Note: the PDK is modified. The flow below ran on ASAP7 with modified .lib files, in which the cells' delays, pin capacitances and power were randomly rescaled. The results are therefore not those of the original ASAP7. The other PDK files (.lef, .gds, wire RC) are unchanged.

[src/rtl/shift_normalizer_8bit.sv]
// Sequential normalizer: shifts a captured word one bit per cycle toward the
// selected end until the first set bit lands there. It then reports the
// normalized word and the shift count that recovers the original word.
module shift_normalizer_8bit #(
  parameter int WIDTH = 8,
  parameter int CNT_W = 3
) (
  input  logic             Clock,
  input  logic             Reset_n,
  input  logic             start,
  input  logic [WIDTH-1:0] data_in,
  input  logic             dir,
  output logic             busy,
  output logic             done,
  output logic [WIDTH-1:0] data_out,
  output logic [CNT_W-1:0] shift_amt,
  output logic             zero
);

  typedef enum logic [1:0] {
    IDLE  = 2'd0,
    SHIFT = 2'd1,
    DONE  = 2'd2
  } state_t;

  state_t           state_q, state_d;
  logic [WIDTH-1:0] work_q, work_d;
  logic [CNT_W-1:0] cnt_q, cnt_d;
  logic             dir_q, dir_d;

  // Result bus produced in SHIFT and committed to the outputs on DONE entry.
  logic             load_res;
  logic [WIDTH-1:0] res_data;
  logic [CNT_W-1:0] res_amt;
  logic             res_zero;

  // The bit that must be set for the word to count as normalized.
  logic             target_bit;
  assign target_bit = dir_q ? work_q[0] : work_q[WIDTH-1];

  // Next-state, working-register and result computation.
  always_comb begin
    state_d  = state_q;
    work_d   = work_q;
    cnt_d    = cnt_q;
    dir_d    = dir_q;
    load_res = 1'b0;
    res_data = '0;
    res_amt  = '0;
    res_zero = 1'b0;
    case (state_q)
      IDLE: begin
        if (start) begin
          work_d  = data_in;
          dir_d   = dir;
          cnt_d   = '0;
          state_d = SHIFT;
        end
      end
      SHIFT: begin
        if (work_q == '0) begin
          // An all-zero word never normalizes; report it immediately.
          state_d  = DONE;
          load_res = 1'b1;
          res_zero = 1'b1;
        end else if (target_bit) begin
          state_d  = DONE;
          load_res = 1'b1;
          res_data = work_q;
          res_amt  = cnt_q;
        end else begin
          // A nonzero word reaches its end within WIDTH-1 shifts, so the
          // counter cannot wrap.
          work_d = dir_q ? (work_q >> 1) : (work_q << 1);
          cnt_d  = cnt_q + CNT_W'(1);
        end
      end
      DONE: begin
        state_d = IDLE;
      end
      default: begin
        state_d = IDLE;
      end
    endcase
  end

  // State, working registers and registered outputs; reset clears everything.
  always_ff @(posedge Clock) begin
    if (!Reset_n) begin
      state_q   <= IDLE;
      work_q    <= '0;
      cnt_q     <= '0;
      dir_q     <= 1'b0;
      busy      <= 1'b0;
      done      <= 1'b0;
      data_out  <= '0;
      shift_amt <= '0;
      zero      <= 1'b0;
    end else begin
      state_q <= state_d;
      work_q  <= work_d;
      cnt_q   <= cnt_d;
      dir_q   <= dir_d;
      busy    <= (state_d != IDLE);
      done    <= (state_d == DONE);
      if (load_res) begin
        data_out  <= res_data;
        shift_amt <= res_amt;
        zero      <= res_zero;
      end
    end
  end

endmodule

[config.mk]
export PLATFORM = asap7
export DESIGN_NAME = shift_normalizer_8bit
export DESIGN_NICKNAME = d
export VERILOG_FILES = /design/src/rtl/shift_normalizer_8bit.sv
export SDC_FILE = /design/constraint.sdc
export NUM_CORES = 1
export LEC_CHECK = 0
export ABC_AREA = 1
export BC_NLDM_LIB_FILES = /design/modified/asap7sc7p5t_AO_RVT_FF_nldm_211120.lib /design/modified/asap7sc7p5t_INVBUF_RVT_FF_nldm_220122.lib /design/modified/asap7sc7p5t_OA_RVT_FF_nldm_211120.lib /design/modified/asap7sc7p5t_SIMPLE_RVT_FF_nldm_211120.lib /design/modified/asap7sc7p5t_SEQ_RVT_FF_nldm_220123.lib
export BUFFER_PORTS_ARGS = -buffer_cell BUFx2_ASAP7_75t_R
export CAP_MARGIN = 10
export CORE_ASPECT_RATIO = 0.9
export CORE_MARGIN = 1
export CORE_UTILIZATION = 45
export CORNER = BC
export DETAILED_ROUTE_END_ITERATION = 8
export PLACE_DENSITY = 0.64
export SLEW_MARGIN = 20
export SYNTH_ARGS = -nofsm -noshare
export SYNTH_HDL_FRONTEND = slang
export SYNTH_SLANG_ARGS = --single-unit
[constraint.sdc]
# times in ps, capacitances in fF
create_clock -name Clock -period 430 [get_ports Clock]
set_input_delay 43 -clock Clock [delete_from_list [all_inputs] [get_ports Clock]]
set_output_delay 43 -clock Clock [all_outputs]
set_load 1 [all_outputs]
[asap7_excerpts/config.mk]
# From asap7/config.mk (excerpt)
# The design's config.mk overrides what is set with ?=.
export DONT_USE_CELLS          = *x1p*_ASAP7* *xp*_ASAP7*
export DONT_USE_CELLS          += SDF* ICG*
export MIN_ROUTING_LAYER       ?= M2
export MIN_CLK_ROUTING_LAYER   ?= M4
export MAX_ROUTING_LAYER       ?= M7
[asap7_excerpts/tech.lef]
# From asap7/lef/asap7_tech_1x_201209.lef (excerpt)
LAYER M1
  TYPE ROUTING ;
  DIRECTION VERTICAL ;
  PITCH 0.036 ;
  WIDTH 0.018 ;
END M1
LAYER M2
  TYPE ROUTING ;
  DIRECTION HORIZONTAL ;
  WIDTH 0.018 ;
  PITCH 0.045 0.036 ;
END M2
LAYER M3
  TYPE ROUTING ;
  DIRECTION VERTICAL ;
  PITCH 0.036 ;
  WIDTH 0.018 ;
END M3
LAYER M4
  TYPE ROUTING ;
  DIRECTION HORIZONTAL ;
  PITCH 0.048 ;
  WIDTH 0.024 ;
END M4
LAYER M5
  TYPE ROUTING ;
  DIRECTION VERTICAL ;
  PITCH 0.048 ;
  WIDTH 0.024 ;
END M5
LAYER M6
  TYPE ROUTING ;
  DIRECTION HORIZONTAL ;
  PITCH 0.064 ;
  WIDTH 0.032 ;
END M6
LAYER M7
  TYPE ROUTING ;
  DIRECTION VERTICAL ;
  PITCH 0.064 ;
  WIDTH 0.032 ;
  TYPE ROUTING ;
  DIRECTION VERTICAL ;
END M7
# From asap7/lef/asap7sc7p5t_28_R_1x_220121a.lef (excerpt)
SITE asap7sc7p5t
  CLASS CORE ;
  SIZE 0.054 BY 0.270 ;
END asap7sc7p5t
[asap7_excerpts/setRC.tcl]
# From asap7/setRC.tcl (excerpt)
# kohm/um and fF/um, for estimates until the routed wires are extracted.
set_layer_rc -layer M2 -resistance 4.62311E-02 -capacitance 1.84542E-01
set_layer_rc -layer M3 -resistance 3.63251E-02 -capacitance 1.53955E-01
set_layer_rc -layer M4 -resistance 2.03083E-02 -capacitance 1.89434E-01
set_layer_rc -layer M5 -resistance 1.93005E-02 -capacitance 1.71593E-01
set_layer_rc -layer M6 -resistance 1.18619E-02 -capacitance 1.76146E-01
set_layer_rc -layer M7 -resistance 1.25311E-02 -capacitance 1.47030E-01
set_wire_rc -signal -resistance 3.23151E-02 -capacitance 1.73323E-01
set_wire_rc -clock -resistance 5.13971E-02 -capacitance 1.44549E-01
[asap7_excerpts/modified/cells.lib]
/* Modified .lib (not the original ASAP7 values) */
/* An excerpt, not the whole library; the values are the modified ones that the flow read. It holds,
   for a selection of cell families, the type with the most instances after synthesis of the first
   run. Some cells of the worst setup path after layout of the first run are included. Some of that
   path's arcs have their delay table, with only the index points near the path's slews and loads.
   Further tables are examples, with their first few index points only. All files have the units and
   conditions of the first. Other cells, attributes and tables are omitted. */
/* /design/modified/asap7sc7p5t_AO_RVT_FF_nldm_211120.lib (modified) */
library (asap7sc7p5t_AO_RVT_FF_nldm_211120) {
  delay_model : table_lookup;
  capacitive_load_unit (1,ff);
  leakage_power_unit : "1pW";
  time_unit : "1ps";
  voltage_unit : "1V";
  nom_voltage : 0.77;
  lu_table_template (delay_template_7x7_x1) {
    variable_1 : input_net_transition;
    variable_2 : total_output_net_capacitance;
  }
  power_lut_template (power_template_7x7_x1) {
    variable_1 : input_transition_time;
    variable_2 : total_output_net_capacitance;
  }
  cell (AOI21x1_ASAP7_75t_R) {
    area : 0.11664;
    leakage_power () {
      value : 143.811;
    }
    pin (Y) {
      direction : output;
      function : "(!A1 * !B) + (!A2 * !B)";
      max_capacitance : 23.04;
      timing () {
        related_pin : "A2";
        timing_sense : negative_unate;
        timing_type : combinational;
        cell_fall (delay_template_7x7_x1) {
          index_1 ("20, 40");
          index_2 ("0.72, 1.44, 2.88");
          values ( \
            "12.5506, 15.2713, 20.228", \
            "15.242, 18.6674, 24.4307" \
          );
        }
      }
      internal_power () {
        related_pin : "B";
        when : "(!A1 * !A2)";
        rise_power (power_template_7x7_x1) {
          index_1 ("5, 10");
          index_2 ("0.36, 0.72, 1.44");
          values ( \
            "0.409248, 0.415273, 0.421536", \
            "0.402361, 0.405704, 0.4116" \
          );
        }
      }
    }
    pin (A1) {
      direction : input;
      capacitance : 1.31418;
    }
    pin (A2) {
      direction : input;
      capacitance : 1.15516;
    }
    pin (B) {
      direction : input;
      capacitance : 1.31612;
    }
  }
}
/* /design/modified/asap7sc7p5t_INVBUF_RVT_FF_nldm_220122.lib (modified) */
library (asap7sc7p5t_INVBUF_RVT_FF_nldm_211120) {
  lu_table_template (delay_template_7x7_x1) {
    variable_1 : input_net_transition;
    variable_2 : total_output_net_capacitance;
  }
  cell (BUFx6f_ASAP7_75t_R) {
    area : 0.1458;
    leakage_power () {
      value : 287.023;
    }
    pin (Y) {
      direction : output;
      function : "A";
      max_capacitance : 184.32;
      timing () {
        related_pin : "A";
        timing_sense : positive_unate;
        timing_type : combinational;
        cell_rise (delay_template_7x7_x1) {
          index_1 ("5, 10, 20");
          index_2 ("2.88, 5.76");
          values ( \
            "15.4278, 17.7721", \
            "17.6022, 19.9345", \
            "21.1008, 23.4601" \
          );
        }
      }
    }
    pin (A) {
      direction : input;
      capacitance : 1.07986;
    }
  }
  cell (INVx1_ASAP7_75t_R) {
    area : 0.04374;
    leakage_power () {
      value : 56.0999;
    }
    pin (Y) {
      direction : output;
      function : "!A";
      max_capacitance : 46.08;
      timing () {
        related_pin : "A";
        timing_sense : negative_unate;
        timing_type : combinational;
        cell_rise (delay_template_7x7_x1) {
          index_1 ("5, 10, 20");
          index_2 ("0.72, 1.44");
          values ( \
            "8.39134, 11.582", \
            "10.7793, 14.299", \
            "14.1587, 18.834" \
          );
        }
      }
    }
    pin (A) {
      direction : input;
      capacitance : 0.594833;
    }
  }
}
/* /design/modified/asap7sc7p5t_OA_RVT_FF_nldm_211120.lib (modified) */
library (asap7sc7p5t_OA_RVT_FF_nldm_211120) {
  lu_table_template (delay_template_7x7_x1) {
    variable_1 : input_net_transition;
    variable_2 : total_output_net_capacitance;
  }
  cell (OAI21x1_ASAP7_75t_R) {
    area : 0.11664;
    leakage_power () {
      value : 99.8163;
    }
    pin (Y) {
      direction : output;
      function : "(!A1 * !A2) + (!B)";
      max_capacitance : 46.08;
      timing () {
        related_pin : "A1";
        timing_sense : negative_unate;
        timing_type : combinational;
        cell_rise (delay_template_7x7_x1) {
          index_1 ("5, 10, 20");
          index_2 ("0.72, 1.44, 2.88");
          values ( \
            "11.8174, 14.7871, 20.5328", \
            "14.1508, 17.0739, 22.8372", \
            "18.0449, 21.6605, 27.8341" \
          );
        }
      }
    }
    pin (A1) {
      direction : input;
      capacitance : 1.28878;
    }
    pin (A2) {
      direction : input;
      capacitance : 1.12208;
    }
    pin (B) {
      direction : input;
      capacitance : 1.43405;
    }
  }
}
/* /design/modified/asap7sc7p5t_SIMPLE_RVT_FF_nldm_211120.lib (modified) */
library (asap7sc7p5t_SIMPLE_RVT_FF_nldm_250407) {
  lu_table_template (delay_template_7x7) {
    variable_1 : input_net_transition;
    variable_2 : total_output_net_capacitance;
  }
  power_lut_template (power_template_7x7) {
    variable_1 : input_transition_time;
    variable_2 : total_output_net_capacitance;
  }
  cell (AND2x2_ASAP7_75t_R) {
    area : 0.08748;
    cell_leakage_power : 124.29;
    leakage_power () {
      value : 124.29;
    }
    pin (Y) {
      direction : output;
      function : "(A * B)";
      max_capacitance : 92.16;
      timing () {
        related_pin : "A";
        timing_sense : positive_unate;
        timing_type : combinational;
        cell_rise (delay_template_7x7) {
          index_1 ("5, 10");
          index_2 ("1.44, 2.88, 5.76");
          values ( \
            "18.0316, 21.1191, 26.4451", \
            "19.2351, 22.3197, 27.6387" \
          );
        }
      }
    }
    pin (A) {
      direction : input;
      capacitance : 0.492008;
    }
    pin (B) {
      direction : input;
      capacitance : 0.502;
    }
  }
  cell (NAND2x1_ASAP7_75t_R) {
    area : 0.08748;
    cell_leakage_power : 75.9437;
    leakage_power () {
      value : 75.9437;
    }
    pin (Y) {
      direction : output;
      function : "(!A) + (!B)";
      max_capacitance : 46.08;
      timing () {
        related_pin : "A";
        timing_sense : negative_unate;
        timing_type : combinational;
        cell_fall (delay_template_7x7) {
          index_1 ("10, 20, 40, 80");
          index_2 ("0.72, 1.44");
          values ( \
            "7.11412, 8.92926", \
            "8.31816, 10.4119", \
            "9.74919, 12.4165", \
            "10.8488, 14.4603" \
          );
        }
      }
      internal_power () {
        related_pin : "B";
        rise_power (power_template_7x7) {
          index_1 ("5, 10, 20");
          index_2 ("0.72, 1.44");
          values ( \
            "0.227913, 0.249183", \
            "0.20787, 0.226324", \
            "0.200784, 0.211824" \
          );
        }
      }
    }
    pin (A) {
      direction : input;
      capacitance : 0.992662;
    }
    pin (B) {
      direction : input;
      capacitance : 0.994106;
    }
  }
  cell (NOR2x1_ASAP7_75t_R) {
    area : 0.08748;
    cell_leakage_power : 83.9474;
    leakage_power () {
      value : 83.9474;
    }
    pin (Y) {
      direction : output;
      function : "(!A * !B)";
      max_capacitance : 46.08;
      timing () {
        related_pin : "A";
        timing_sense : negative_unate;
        timing_type : combinational;
        cell_rise (delay_template_7x7) {
          index_1 ("5, 10, 20");
          index_2 ("0.72, 1.44, 2.88");
          values ( \
            "10.7772, 13.7777, 19.6464", \
            "12.713, 15.8093, 21.7073", \
            "15.2069, 18.8986, 25.4522" \
          );
        }
      }
    }
    pin (A) {
      direction : input;
      capacitance : 1.20928;
    }
    pin (B) {
      direction : input;
      capacitance : 1.22565;
    }
  }
  cell (OR2x2_ASAP7_75t_R) {
    area : 0.08748;
    cell_leakage_power : 211.462;
    leakage_power () {
      value : 211.462;
    }
    pin (Y) {
      direction : output;
      function : "(A) + (B)";
      max_capacitance : 92.16;
      timing () {
        related_pin : "A";
        timing_sense : positive_unate;
        timing_type : combinational;
        cell_rise (delay_template_7x7) {
          index_1 ("5, 10");
          index_2 ("1.44, 2.88");
          values ( \
            "14.5694, 16.9718", \
            "16.1613, 18.5575" \
          );
        }
      }
    }
    pin (A) {
      direction : input;
      capacitance : 0.419107;
    }
    pin (B) {
      direction : input;
      capacitance : 0.417591;
    }
  }
}
/* /design/modified/asap7sc7p5t_SEQ_RVT_FF_nldm_220123.lib (modified) */
library (asap7sc7p5t_SEQ_RVT_FF_nldm_220123) {
  lu_table_template (delay_template_7x7) {
    variable_1 : input_net_transition;
    variable_2 : total_output_net_capacitance;
  }
  power_lut_template (passive_power_template_7x1) {
    variable_1 : input_transition_time;
  }
  cell (DFFHQNx1_ASAP7_75t_R) {
    area : 0.2916;
    leakage_power () {
      value : 235.089;
    }
    pin (QN) {
      direction : output;
      function : "IQN";
      max_capacitance : 46.08;
      timing () {
        related_pin : "CLK";
        timing_sense : non_unate;
        timing_type : rising_edge;
        cell_rise (delay_template_7x7) {
          index_1 ("20, 40, 80");
          index_2 ("5.76, 11.52, 23.04");
          values ( \
            "75.8728, 97.5743, 138.924", \
            "80.9169, 102.618, 143.974", \
            "87.4805, 109.168, 150.54" \
          );
        }
      }
    }
    pin (CLK) {
      direction : input;
      capacitance : 0.52723;
      internal_power () {
        when : "(!D * !QN)";
        fall_power (passive_power_template_7x1) {
          index_1 ("5, 10");
          values ( \
            "0.693441, 0.687844" \
          );
        }
      }
    }
    pin (D) {
      direction : input;
      capacitance : 0.627563;
    }
    ff (IQN,IQNN) {
      clocked_on : "CLK";
      next_state : "!D";
    }
  }
}
(results with the modified .lib)
[Word level (Yosys, flattened, before mapping)]
Cells that the tools add are included.
Storage, ports and cells
  register bits after elaboration: 28
  input bits: 12
  output and inout port bits: 14
  word-level logic and storage cells: 46
Operators by class
  add/subtract/negate cells: 1
  equal/unequal tests: 5
  multiplexer cells: 25
  reductions and logical operators: 6
Operator list (count)
  8-bit two-way mux: 7
  3-bit two-way mux: 6
  8-bit one-hot mux with 2 select lines: 1
  8-bit logical NOT: 1
  1-bit two-way mux: 6
  2-bit two-way mux: 3
  2-bit inequality test (second input constant): 3
  3-bit one-hot mux with 2 select lines: 1
  2-bit one-hot mux with 2 select lines: 1
  4-bit AND reduction: 1
  2-bit nonzero test: 2
  3-bit by 1-bit adder with 3-bit output (second input constant): 1
  2-bit by 1-bit equality test with 1-bit output (second input constant): 1
  2-bit equality test (second input constant): 1
  2-bit logical NOT: 1
  2-bit AND reduction: 1

[Longest topological paths before layout]
Gate-level depths: netlist of the first run.
  depth after elaboration: 5
  mapped depth: 9
  depth with buffers taken out: 8

[Least setup slack after synthesis of the first run]
OpenSTA, ideal clock, no wires.
  path kind: reg2reg
  start point: register work_q[0]
  end point: register state_q[0]
  setup time: 20.6 ps
  data arrival time: 200.4 ps
  data required time: 409.4 ps
  slack: 208.9 ps
  stages on the path, launching flop included: 8
  path buffers: 1
  period minus slack after synthesis: 221.1 ps
  cell sequence: DFFHQNx1 -> NAND2x1 -> NOR2x1 -> NAND2x1 -> NAND2x2 -> NAND2x2 -> BUFx6f -> AND2x2
Between the ends
  longest elaborated chain between the ends: 4
  elaborated cells between the ends (all ways): 5
  those cells by class: mux (4); reduce/logical (1)
Ends and longest elaborated chain
  start, declared: RTL line 27  | logic [WIDTH-1:0] work_q, work_d;
  start signal, assigned: RTL line 101  | work_q <= work_d;
  1-bit two-way mux: RTL line 39  | assign target_bit = dir_q ? work_q[0] : work_q[WIDTH-1];
  2-bit two-way mux: RTL line 66  | end else if (target_bit) begin
  2-bit two-way mux *: RTL line 61  | if (work_q == '0) begin
  2-bit one-hot mux with 2 select lines *: RTL line 51  | case (state_q)
  end signal, assigned: RTL line 100  | state_q <= state_d;
  end, declared: RTL line 26  | state_t state_q, state_d;
Mark *: on every way between the ends. The rest lies on a longest branch, timed or not.
A chain may end at the register's enable or synchronous reset.

[Worst setup path in the final report of the first run]
  start point: register dir_q
  end point: register cnt_q[0]
Between the ends
  longest elaborated chain between the ends: 3
Ends and longest elaborated chain
  start, declared: RTL line 29  | logic dir_q, dir_d;
  start signal, assigned: RTL line 103  | dir_q <= dir_d;
  1-bit two-way mux: RTL line 39
  2-bit inequality test (no source line)
  4-bit AND reduction (no source line)
  end signal, assigned: RTL line 102  | cnt_q <= cnt_d;
  end, declared: RTL line 28  | logic [CNT_W-1:0] cnt_q, cnt_d;
Every way passes these cells.

[The excerpt's cells in the synthesized netlist of the first run]
Cells by type
  NAND2x1: count 49, total area 4.287 um^2
  INVx1: count 29, total area 1.268 um^2
  DFFHQNx1: count 27, total area 7.873 um^2
  AOI21x1: count 27, total area 3.149 um^2
  OR2x2: count 12, total area 1.050 um^2
  BUFx6f: count 4, total area 0.583 um^2
  AND2x2: count 3, total area 0.262 um^2
  OAI21x1: count 2, total area 0.233 um^2
  NOR2x1: count 2, total area 0.175 um^2
  types not in the excerpt (13): count 46, total area 6.240 um^2
  all cells: count 201, total area 25.121 um^2

[Slew, load and delay along the final worst setup path of the first run]
Loads are pin plus wire capacitance. Wire resistance can move a delay away from a plain table lookup.
Start of the path
  path kind: reg2reg
  launch clock arrival: 53.0 ps
Arcs
  DFFHQNx1: arc CLK to QN, edges rise to rise, input wire delay 0.0 ps, slew at the input 46.7 ps, load capacitance 12.93 fF, arc delay 107.4 ps, arrival at the output 160.4 ps
  INVx6: arc A to Y, edges rise to fall, input wire delay 3.0 ps, slew at the input 117.1 ps, load capacitance 9.11 fF, arc delay 29.5 ps, arrival at the output 192.9 ps
  NAND2x2: arc B to Y, edges fall to rise, input wire delay 0.7 ps, slew at the input 45.9 ps, load capacitance 1.76 fF, arc delay 16.4 ps, arrival at the output 210.0 ps
  AOI21x1: arc A2 to Y, edges rise to fall, input wire delay 0.1 ps, slew at the input 20.8 ps, load capacitance 2.13 fF, arc delay 17.8 ps, arrival at the output 227.9 ps
  NAND2x2: arc B to Y, edges fall to rise, input wire delay 0.2 ps, slew at the input 37.3 ps, load capacitance 17.60 fF, arc delay 42.0 ps, arrival at the output 270.0 ps
  NAND2x2: arc B to Y, edges rise to fall, input wire delay 2.2 ps, slew at the input 67.4 ps, load capacitance 12.94 fF, arc delay 34.5 ps, arrival at the output 306.7 ps
  NAND2x1: arc B to Y, edges fall to rise, input wire delay 0.8 ps, slew at the input 53.9 ps, load capacitance 1.05 fF, arc delay 18.4 ps, arrival at the output 326.0 ps
  NAND2x1: arc A to Y, edges rise to fall, input wire delay 0.1 ps, slew at the input 20.7 ps, load capacitance 0.61 fF, arc delay 8.0 ps, arrival at the output 334.1 ps
  INVx1: arc A to Y, edges fall to rise, input wire delay 0.0 ps, slew at the input 13.9 ps, load capacitance 0.72 fF, arc delay 12.1 ps, arrival at the output 346.2 ps
End of the path
  data arrival time: 346.2 ps
  data required time: 468.0 ps
  slack: 121.8 ps

(results with the modified .lib)
==> results of run 1 <==
## synthesized netlist by cell type
library cell,number
OR4x1,2
INVx3,1
INVx1,29
NAND3x1,21
NAND2x2,5
BUFx6f,4
BUFx2,3
BUFx12f,1
AOI21x1,27
OA211x2,1
OR2x2,12
INVx2,1
NAND3x2,1
BUFx3,2
INVx6,1
OAI21x1,2
AO21x1,6
AND2x2,3
DFFHQNx1,27
OA21x2,1
NOR2x1,2
NAND2x1,49
## layout make-up
type	count	share of cell area (%)
clock buffers	4	1.11
inverters	32	5.57
multi-input cells	132	52.7
flip-flops and latches	27	28.6
well taps	50	5.31
repair buffers	25	6.63
## flip-flops by register name, summed over array words and instances, names as in the netlist
signal	cells
busy	1
work_q	8
zero	1
cnt_q	3
dir_q	1
state_q	1
data_out	8
shift_amt	3
done	1
## critical path: stages (launching register included)
cell and delay (ps):
DFFHQNx1 107, INVx6 30, NAND2x2 16, AOI21x1 18, NAND2x2 42, NAND2x2 35, NAND2x1 18, NAND2x1 8
INVx1 12
## where the power goes
group | internal (mW) | switching, mW
logic | 0.0289 | 0.0548
registers | 0.101 | 0.00878
clock network | 0.0203 | 0.0281
total | 0.150 | 0.0917
## metal layers
metal | global-route usage (%) | share of wire [%] | up-vias
M4 | 2.17 | 7.0 | 15
M2 | 12.5 | 39 | 807
M3 | 12.5 | 50 | 50
M6 | 0 | 0 | 0
M1 | - | - | 661
M5 | 1.63 | 3.5 | 0
M7 | 0 | 0 | -
## metrics by stage
stage	hold slack (ps)	area (µm²)	power, mW	setup WS (ps)	std cells
after global routing	5.39	27.5	0.250	110	270
after floorplan	44.7	25.1	0.196	209	201
after global placement	63.7	27.2	0.197	138	266
after detailed placement	63.7	27.2	0.197	133	266
after CTS	6.90	27.5	0.244	126	270
final	6.18	27.5	0.242	122	270
## cell families (layout without fill, tap and decap cells)
| family | count (synthesis) | after routing |
|---|---|---|
| simple gates | 95 | 95 |
| flops | 27 | 27 |
| buf+inv | 42 | 61 |
| compound gates | 37 | 37 |
## layout by cell type (no fill, tap or decap), types with 2 or more instances in the layout
cell	Yosys	layout
AND2x2	3	3
NAND2x2	5	5
INVx1	29	28
BUFx2	3	28
AO21x1	6	6
NOR2x1	2	2
OR4x1	2	2
NAND3x1	21	21
DFFHQNx1	27	27
NAND2x1	49	49
OAI21x1	2	2
INVx2	1	2
OR2x2	12	12
AOI21x1	27	27
## path summary, 6_finish.rpt
path                                     end     start
worst max-delay path                cnt_q[0]     dir_q
worst min-delay path              state_q[0]   Reset_n
worst max register to register      cnt_q[0]     dir_q
worst min register to register  shift_amt[2]  cnt_q[2]
==> run summary, run 1 <==
final setup vio count: 0
Yosys top cell by area: DFFHQNx1
starting density of the core: 47.5%
r2r setup slk: 122 ps
Least-Margin Pin Slew: 189 ps
post-synthesis xor/xnor area fraction: 0%
Max Slew Vio Count: 0
DP HPWL: 304 µm
# IOs: 26
CTS sink cnt: 27
LEAKAGE: 23.4 nW
Mapped Cells: 201
Worst EP required: 468 ps
status: complete, no violations
fraction of the mapped netlist area in adder cells: 0%
CTS tree: done
M4 WL: 28 µm
Clk Latency, worst-skew pair: 53 ps
RSZ-0062 raised after global routing: no
DRC viols: 0
routed vias/inst: 5.68
TritonCTS Buffers: 3
GPL Wtd Cong: 0.514
first-pass GRT wire length: 689 µm
Hold Crit Class: in -> reg
Multi-input gate area: 14.5 µm²
largest family of logic cells by synthesized area: simple AND/OR/NAND/NOR gates
CTS Hold Buffers Added: 0
Setup TNS Final: 0 ps
Worst-path clk slew: 47 ps
ANT cells: 0
Worst setup EP type: flop
vias: 1533
drt wl/cell: 1.49 µm
area of the core: 52.9 µm²
post-synthesis cell area: 25.1 µm²
antenna viol nets, final: 0
pin count of the biggest net entering global routing: 25
register area: 7.87 µm²
Initial DRT Pass Iterations: 2
die span in y: 9.09 µm
simple-gate share of the synthesized area: 41.3%
Area Overhead vs Synth: 9.40%
Overflow after GRT: 0
GRT Resource Usage Total: 5.96%
Setup Skew: 6.14 ps
Startpoint Class: flop
period utilisation layout: 71.7%
share of layout cells above drive strength 1: 25.5%
M2 wire length: 158 µm
post-CTS sizing: 0
Peak VDD IR: 3.35 mV
post-synthesis compound-gate area fraction: 16.4%
Clock Tree Buf Depth: 2
Seq cells post-synth: 27
clock root cell: BUFx2
final hold violation count: 0
die width: 9.88 µm
htree depth: 1
share of the synthesized area in the top cell type: 31.3%
Worst EP arrival: 346 ps
routed wl M3: 199 µm
vias in the first global route: 1555
Yosys warnings: 1
post-synthesis net count: 213
WL final: 401 µm
fmax: 3240 MHz
# port buffers: 25
Die Area: 89.7 µm²
Seq/Total Area, Yosys: 31.3%
Mapped Avg Cell Area: 0.125 µm²
Cells on Worst Hold Path: 2
Final min period: 308 ps
kind of critical path: reg -> reg
Area contributors post-synth: DFFHQNx1 (31%), NAND2x1 (17%), NAND3x1 (13%)
power per cell area: 8800 mW/mm²
drt initial violations: 38
fin nets: 233
Slew headroom: 41.0%
postcts setup bufs: 0
max_cap viols: 0
FP Rows: 25
Fillers: 311
Worst R2R Path Depth: 8
crit-path max FO: 12
post-synth cell types: 22
fin util: 52.0%
(Power assumes the default switching activity.)
==> run 2: changes to the inputs <==
--- a/config.mk
+++ b/config.mk
@@ -14,7 +14,7 @@
 export CORE_UTILIZATION = 45
 export CORNER = BC
 export DETAILED_ROUTE_END_ITERATION = 8
-export PLACE_DENSITY = 0.64
+export PLACE_DENSITY = 0.67
 export SLEW_MARGIN = 20
 export SYNTH_ARGS = -nofsm -noshare
 export SYNTH_HDL_FRONTEND = slang
==> constraint.sdc (replaced) <==
# times in ps, capacitances in fF
create_clock -name Clock -period 250 [get_ports Clock]
set_input_delay 25 -clock Clock [delete_from_list [all_inputs] [get_ports Clock]]
set_output_delay 25 -clock Clock [all_outputs]
set_load 1 [all_outputs]
(results with the modified .lib)
==> run 2 against run 1 <==
Non-clock buffer count up 10. Sequential power up 69%. Core utilization up 1.7 points. Critical endpoint unchanged. Sequential share of layout area down 0.91 points. Maximum frequency up 31%. Flip-flop and latch count unchanged. First-iteration DRC count down 68%. Combinational power up 89%. Count of clock-buffer cells in the layout unchanged.
==> run summary, run 2 (same netlist as run 1, synthesis figures left out) <==
CTS sink cnt: 27
Worst-path clk slew: 46 ps
Min Hold Slack: 6.16 ps
GRT Resource Usage Total: 5.91%
Least-Margin Pin Slew: 88.8 ps
fmax: 4240 MHz
Worst EP arrival: 275 ps
Worst setup EP type: flop
period utilisation layout: 94.3%
Setup Skew: 4.29 ps
fin util: 53.7%
Clock Tree Buf Depth: 2
Die Area: 89.7 µm²
Max Slew Vio Count: 0
Startpoint Class: flop
Setup TNS Final: 0 ps
first-pass GRT wire length: 686 µm
die span in y: 9.09 µm
die width: 9.88 µm
WL final: 391 µm
Overflow after GRT: 0
share of layout cells above drive strength 1: 28.7%
final hold violation count: 0
Sw Ratio: 37.3%
drt wl/cell: 1.40 µm
vias in the first global route: 1570
Worst EP required: 289 ps
Final min period: 236 ps
status: complete, no violations
DP Worst Slack: 21.9 ps
Area Overhead vs Synth: 13.0%
drt initial violations: 12
starting density of the core: 47.5%
Hold Crit Class: in -> reg
dpl cells: 274
commonest non-fill, non-tap cells in the layout: NAND2x1 (49), BUFx2 (30), INVx1 (28)
register share of total power: 43.5%
total power: 0.429 mW
htree depth: 1
Fillers: 318
Clk Latency, worst-skew pair: 52 ps
max_cap viols: 0
Peak VDD IR: 4.28 mV
routed vias/inst: 5.64
RSZ-0062 raised after global routing: no
worst setup margin: 14.3 ps
vias: 1580
# IOs: 26
DP HPWL: 296 µm
Int Pwr: 0.269 mW
commonest non-fill, non-tap cell in the layout: NAND2x1
biggest regs: data_out (8), work_q (8)
FP Rows: 25
clock power share: 19.7%
GPL Wtd Cong: 0.502
antenna viol nets, final: 0
power per cell area: 15100 mW/mm²
post-route cell area: 28.4 µm²
LEAKAGE: 24.5 nW
final setup vio count: 0
pin count of the biggest net entering global routing: 25
kind of critical path: reg -> reg
TritonCTS Buffers: 3
combinational share of power: 36.9%
# port buffers: 25
DRC viols: 0
fin nets: 243
Non-Filler Instances: 280
ANT cells: 0
CTS tree: done
post-place instance area: 27.9 µm²
crit-path max FO: 12
clock root cell: BUFx2
Initial DRT Pass Iterations: 3
area of the core: 52.9 µm²
Slew headroom: 72.3%
Psw: 0.160 mW
## run 2: changes by cell type in the layout (fill, tap and decap cells not counted)
cell / change
BUFx6f: +1
BUFx3: +7
BUFx2: +2
## run 2: power groups by stage
stage               Clock [mW]  Sequential (mW)  Combinational, mW
floorplan                    0            0.189              0.149
global placement             0            0.192              0.158
detailed placement           0            0.192              0.158
CTS                     0.0854            0.186              0.159
global route            0.0895            0.188              0.166
finish                  0.0843            0.186              0.158
## run 2: final timing paths
| check | startpoint | to | slack (ps) | cells past startpoint |
|---|---|---|---|---|
| setup / recovery | dir_q | cnt_q[0] | 14 | 7 |
| hold / removal | data_in[2] | work_q[2] | 6 | 5 |
| setup reg to reg | dir_q | cnt_q[0] | 14 | 7 |
| hold reg to reg | cnt_q[2] | shift_amt[2] | 67 | 2 |
## run 2: per-layer routing
layer | up-vias | routed length, µm | global-route usage (%)
M3 | 47 | 176 | 11.6
M4 | 11 | 22 | 1.13
M5 | 0 | 13 | 2.27
M6 | 0 | 0 | 0
M2 | 841 | 179 | 13.7
M7 | - | 0 | 0
M1 | 681 | - | -
## run 2: critical path: stages (launching register included)
cell,delay [ps]
DFFHQNx1,83
NAND2x1,27
AOI21x1,23
NAND2x2,22
NAND2x2,26
NAND2x1,17
NAND2x1,8
INVx1,11
## run 2: area by class of cell
| class | count | area (µm²) | share of cell area (%) |
|---|---|---|---|
| multi-input combinational | 132 | 14.5 | 51.1 |
| inverter | 32 | 1.53 | 5.39 |
| timing repair buffer | 35 | 2.73 | 9.60 |
| tap | 50 | 1.46 | 5.14 |
| clock buffer | 4 | 0.306 | 1.08 |
| sequential | 27 | 7.87 | 27.7 |
## run 2: repair_timing
item / 4_1_cts / 5_1_grt
setup endpoints to repair: 0 / 0
setup buffers: 0 / 0
endpoints found under the hold margin: 3 / 0
hold buffers: 2 / 0
resized for setup: 0 / 0
==> run 3: changes to the inputs <==
--- a/config.mk
+++ b/config.mk
@@ -14,7 +14,7 @@
 export CORE_UTILIZATION = 45
 export CORNER = BC
 export DETAILED_ROUTE_END_ITERATION = 8
-export PLACE_DENSITY = 0.67
+export PLACE_DENSITY = 0.77
 export SLEW_MARGIN = 20
 export SYNTH_ARGS = -nofsm -noshare
 export SYNTH_HDL_FRONTEND = slang
(results with the modified .lib)
==> run 3 against run 2 <==
Clock skew is 0.90 ps higher. Non-clock buffer count grew 4. Wire length is 0.77% lower. Critical path depth fell by 1. Cell area increased by 0.98%. Critical endpoint is now work_q[4]. Worst hold slack lost 4.6 ps. Highest routed layer unchanged. Sequential share of layout area decreased by 0.27 points. Combinational power increased by 3%. Largest cell class unchanged. Maximum frequency shrank 2.9%. Sequential power hardly changed. Global-route usage about the same.
==> run summary, run 3 (same netlist as run 1, synthesis figures left out) <==
drt wl/cell: 1.37 µm
Setup Skew: 5.19 ps
vias in the first global route: 1556
GPL Wtd Cong: 0.479
clock root cell: BUFx2
WL final: 388 µm
period utilisation layout: 97.1%
register share of total power: 42.8%
ANT cells: 0
Area Overhead vs Synth: 14.1%
Clock Tree Buf Depth: 2
biggest regs: data_out (8), work_q (8)
Worst setup EP type: flop
pin count of the biggest net entering global routing: 25
Setup TNS Final: 0 ps
Cells on Worst Hold Path: 3
die width: 9.88 µm
die span in y: 9.09 µm
Die Area: 89.7 µm²
kind of critical path: reg -> reg
RSZ-0062 raised after global routing: no
Worst EP required: 290 ps
r2r setup slk: 7 ps
Overflow after GRT: 0
commonest non-fill, non-tap cells in the layout: NAND2x1 (49), BUFx2 (31), INVx1 (29)
LEAKAGE: 24.7 nW
Worst R2R Path Depth: 6
combinational share of power: 37.4%
Peak VDD IR: 3.50 mV
clock power share: 19.7%
Int Pwr: 0.270 mW
Worst R2R End: work_q[4]
final setup vio count: 0
# IOs: 26
Final min period: 243 ps
htree depth: 1
routed vias/inst: 5.71
fin nets: 247
Slew headroom: 72.4%
Startpoint Class: flop
fmax: 4120 MHz
share of layout cells above drive strength 1: 29.5%
Psw: 0.166 mW
commonest non-fill, non-tap cell in the layout: NAND2x1
status: complete, no violations
DRC viols: 0
DP HPWL: 300 µm
# port buffers: 25
Min Hold Slack: 1.55 ps
CTS sink cnt: 27
hold_sp: Reset_n
first-pass GRT wire length: 682 µm
post-CTS sizing: 0
max_cap viols: 0
vias: 1621
Max Slew Vio Count: 0
Sw Ratio: 38.1%
Hold Crit Endpoint: state_q[0]
drt initial violations: 19
Worst EP arrival: 283 ps
area of the core: 52.9 µm²
FP Rows: 25
TritonCTS Buffers: 3
antenna viol nets, final: 0
Hold Crit Class: in -> reg
Least-Margin Pin Slew: 88.3 ps
worst r2r src: dir_q
CTS tree: done
Worst-path clk slew: 51 ps
Initial DRT Pass Iterations: 2
starting density of the core: 47.5%
final hold violation count: 0
power per cell area: 15200 mW/mm²
GRT Resource Usage Total: 5.87%
crit-path max FO: 8
fin util: 54.2%
Clk Latency, worst-skew pair: 55 ps
run 3: cell types whose count changed in the layout (fill, tap and decap cells not counted), sizes merged:
cell,previous run,this run
INV,32,33
BUF,39,42
run 3: how the worst max path moves through the flow:
stage | startpoint | to | slack, ps | cells past startpoint
floorplan | work_q[0] | state_q[0] | 29 | 7
global placement | work_q[7] | work_q[1] | 18 | 7
detailed placement | state_q[0] | shift_amt[1] | 18 | 6
CTS | dir_q | work_q[4] | 10 | 6
global route | dir_q | work_q[3] | 2 | 6
finish | dir_q | work_q[4] | 7 | 6
run 3: critical path, stage by stage, from the launching register on:
cell      delay, ps
DFFHQNx1         86
NAND2x1          28
AOI21x1          23
NAND2x2          24
BUFx3            37
NAND3x1          13
AOI21x1          14
run 3: layout make-up:
| class | count | area, µm² |
|---|---|---|
| clock buffer | 3 | 0.219 |
| timing repair buffer | 39 | 3.00 |
| tap | 50 | 1.46 |
| sequential | 27 | 7.87 |
| multi-input combinational | 132 | 14.5 |
| fill | 309 | 24.2 |
| inverter | 32 | 1.52 |
| clock inverter | 1 | 0.102 |
run 3: metrics by stage:
| step | instance area (µm²) | setup WS, ps | instances | power [mW] |
|---|---|---|---|---|
| after floorplan | 25.1 | 28.9 | 201 | 0.338 |
| after detailed placement | 28.1 | 17.8 | 277 | 0.354 |
| final | 28.7 | 7.24 | 284 | 0.436 |
| after global routing | 28.7 | 2.37 | 284 | 0.450 |
| after CTS | 28.6 | 9.57 | 283 | 0.438 |
| after global placement | 28.1 | 18.1 | 277 | 0.354 |
run 3: what timing repair did:
item / in CTS / in global routing
endpoints found under the hold margin: 3 / 1
setup endpoints to repair: 0 / 0
setup buffers: 0 / 0
hold buffers: 2 / 1
run 3: routing by layer:
layer  routed length, µm  global-route usage [%]  vias up
M6                     0                       0        0
M3                   180                    11.2       60
M5                    14                    2.51        0
M7                     0                       0        -
M4                    29                    1.40       14
M1                     -                       -      690
M2                   163                    13.5      857
run 3: power groups by stage:
stage / Clock, mW / Sequential (mW) / Combinational (mW)
after floorplan: 0 / 0.189 / 0.149
after global placement: 0 / 0.192 / 0.162
after detailed placement: 0 / 0.192 / 0.163
after CTS: 0.0871 / 0.187 / 0.164
after global routing: 0.0909 / 0.188 / 0.171
final: 0.0860 / 0.187 / 0.163
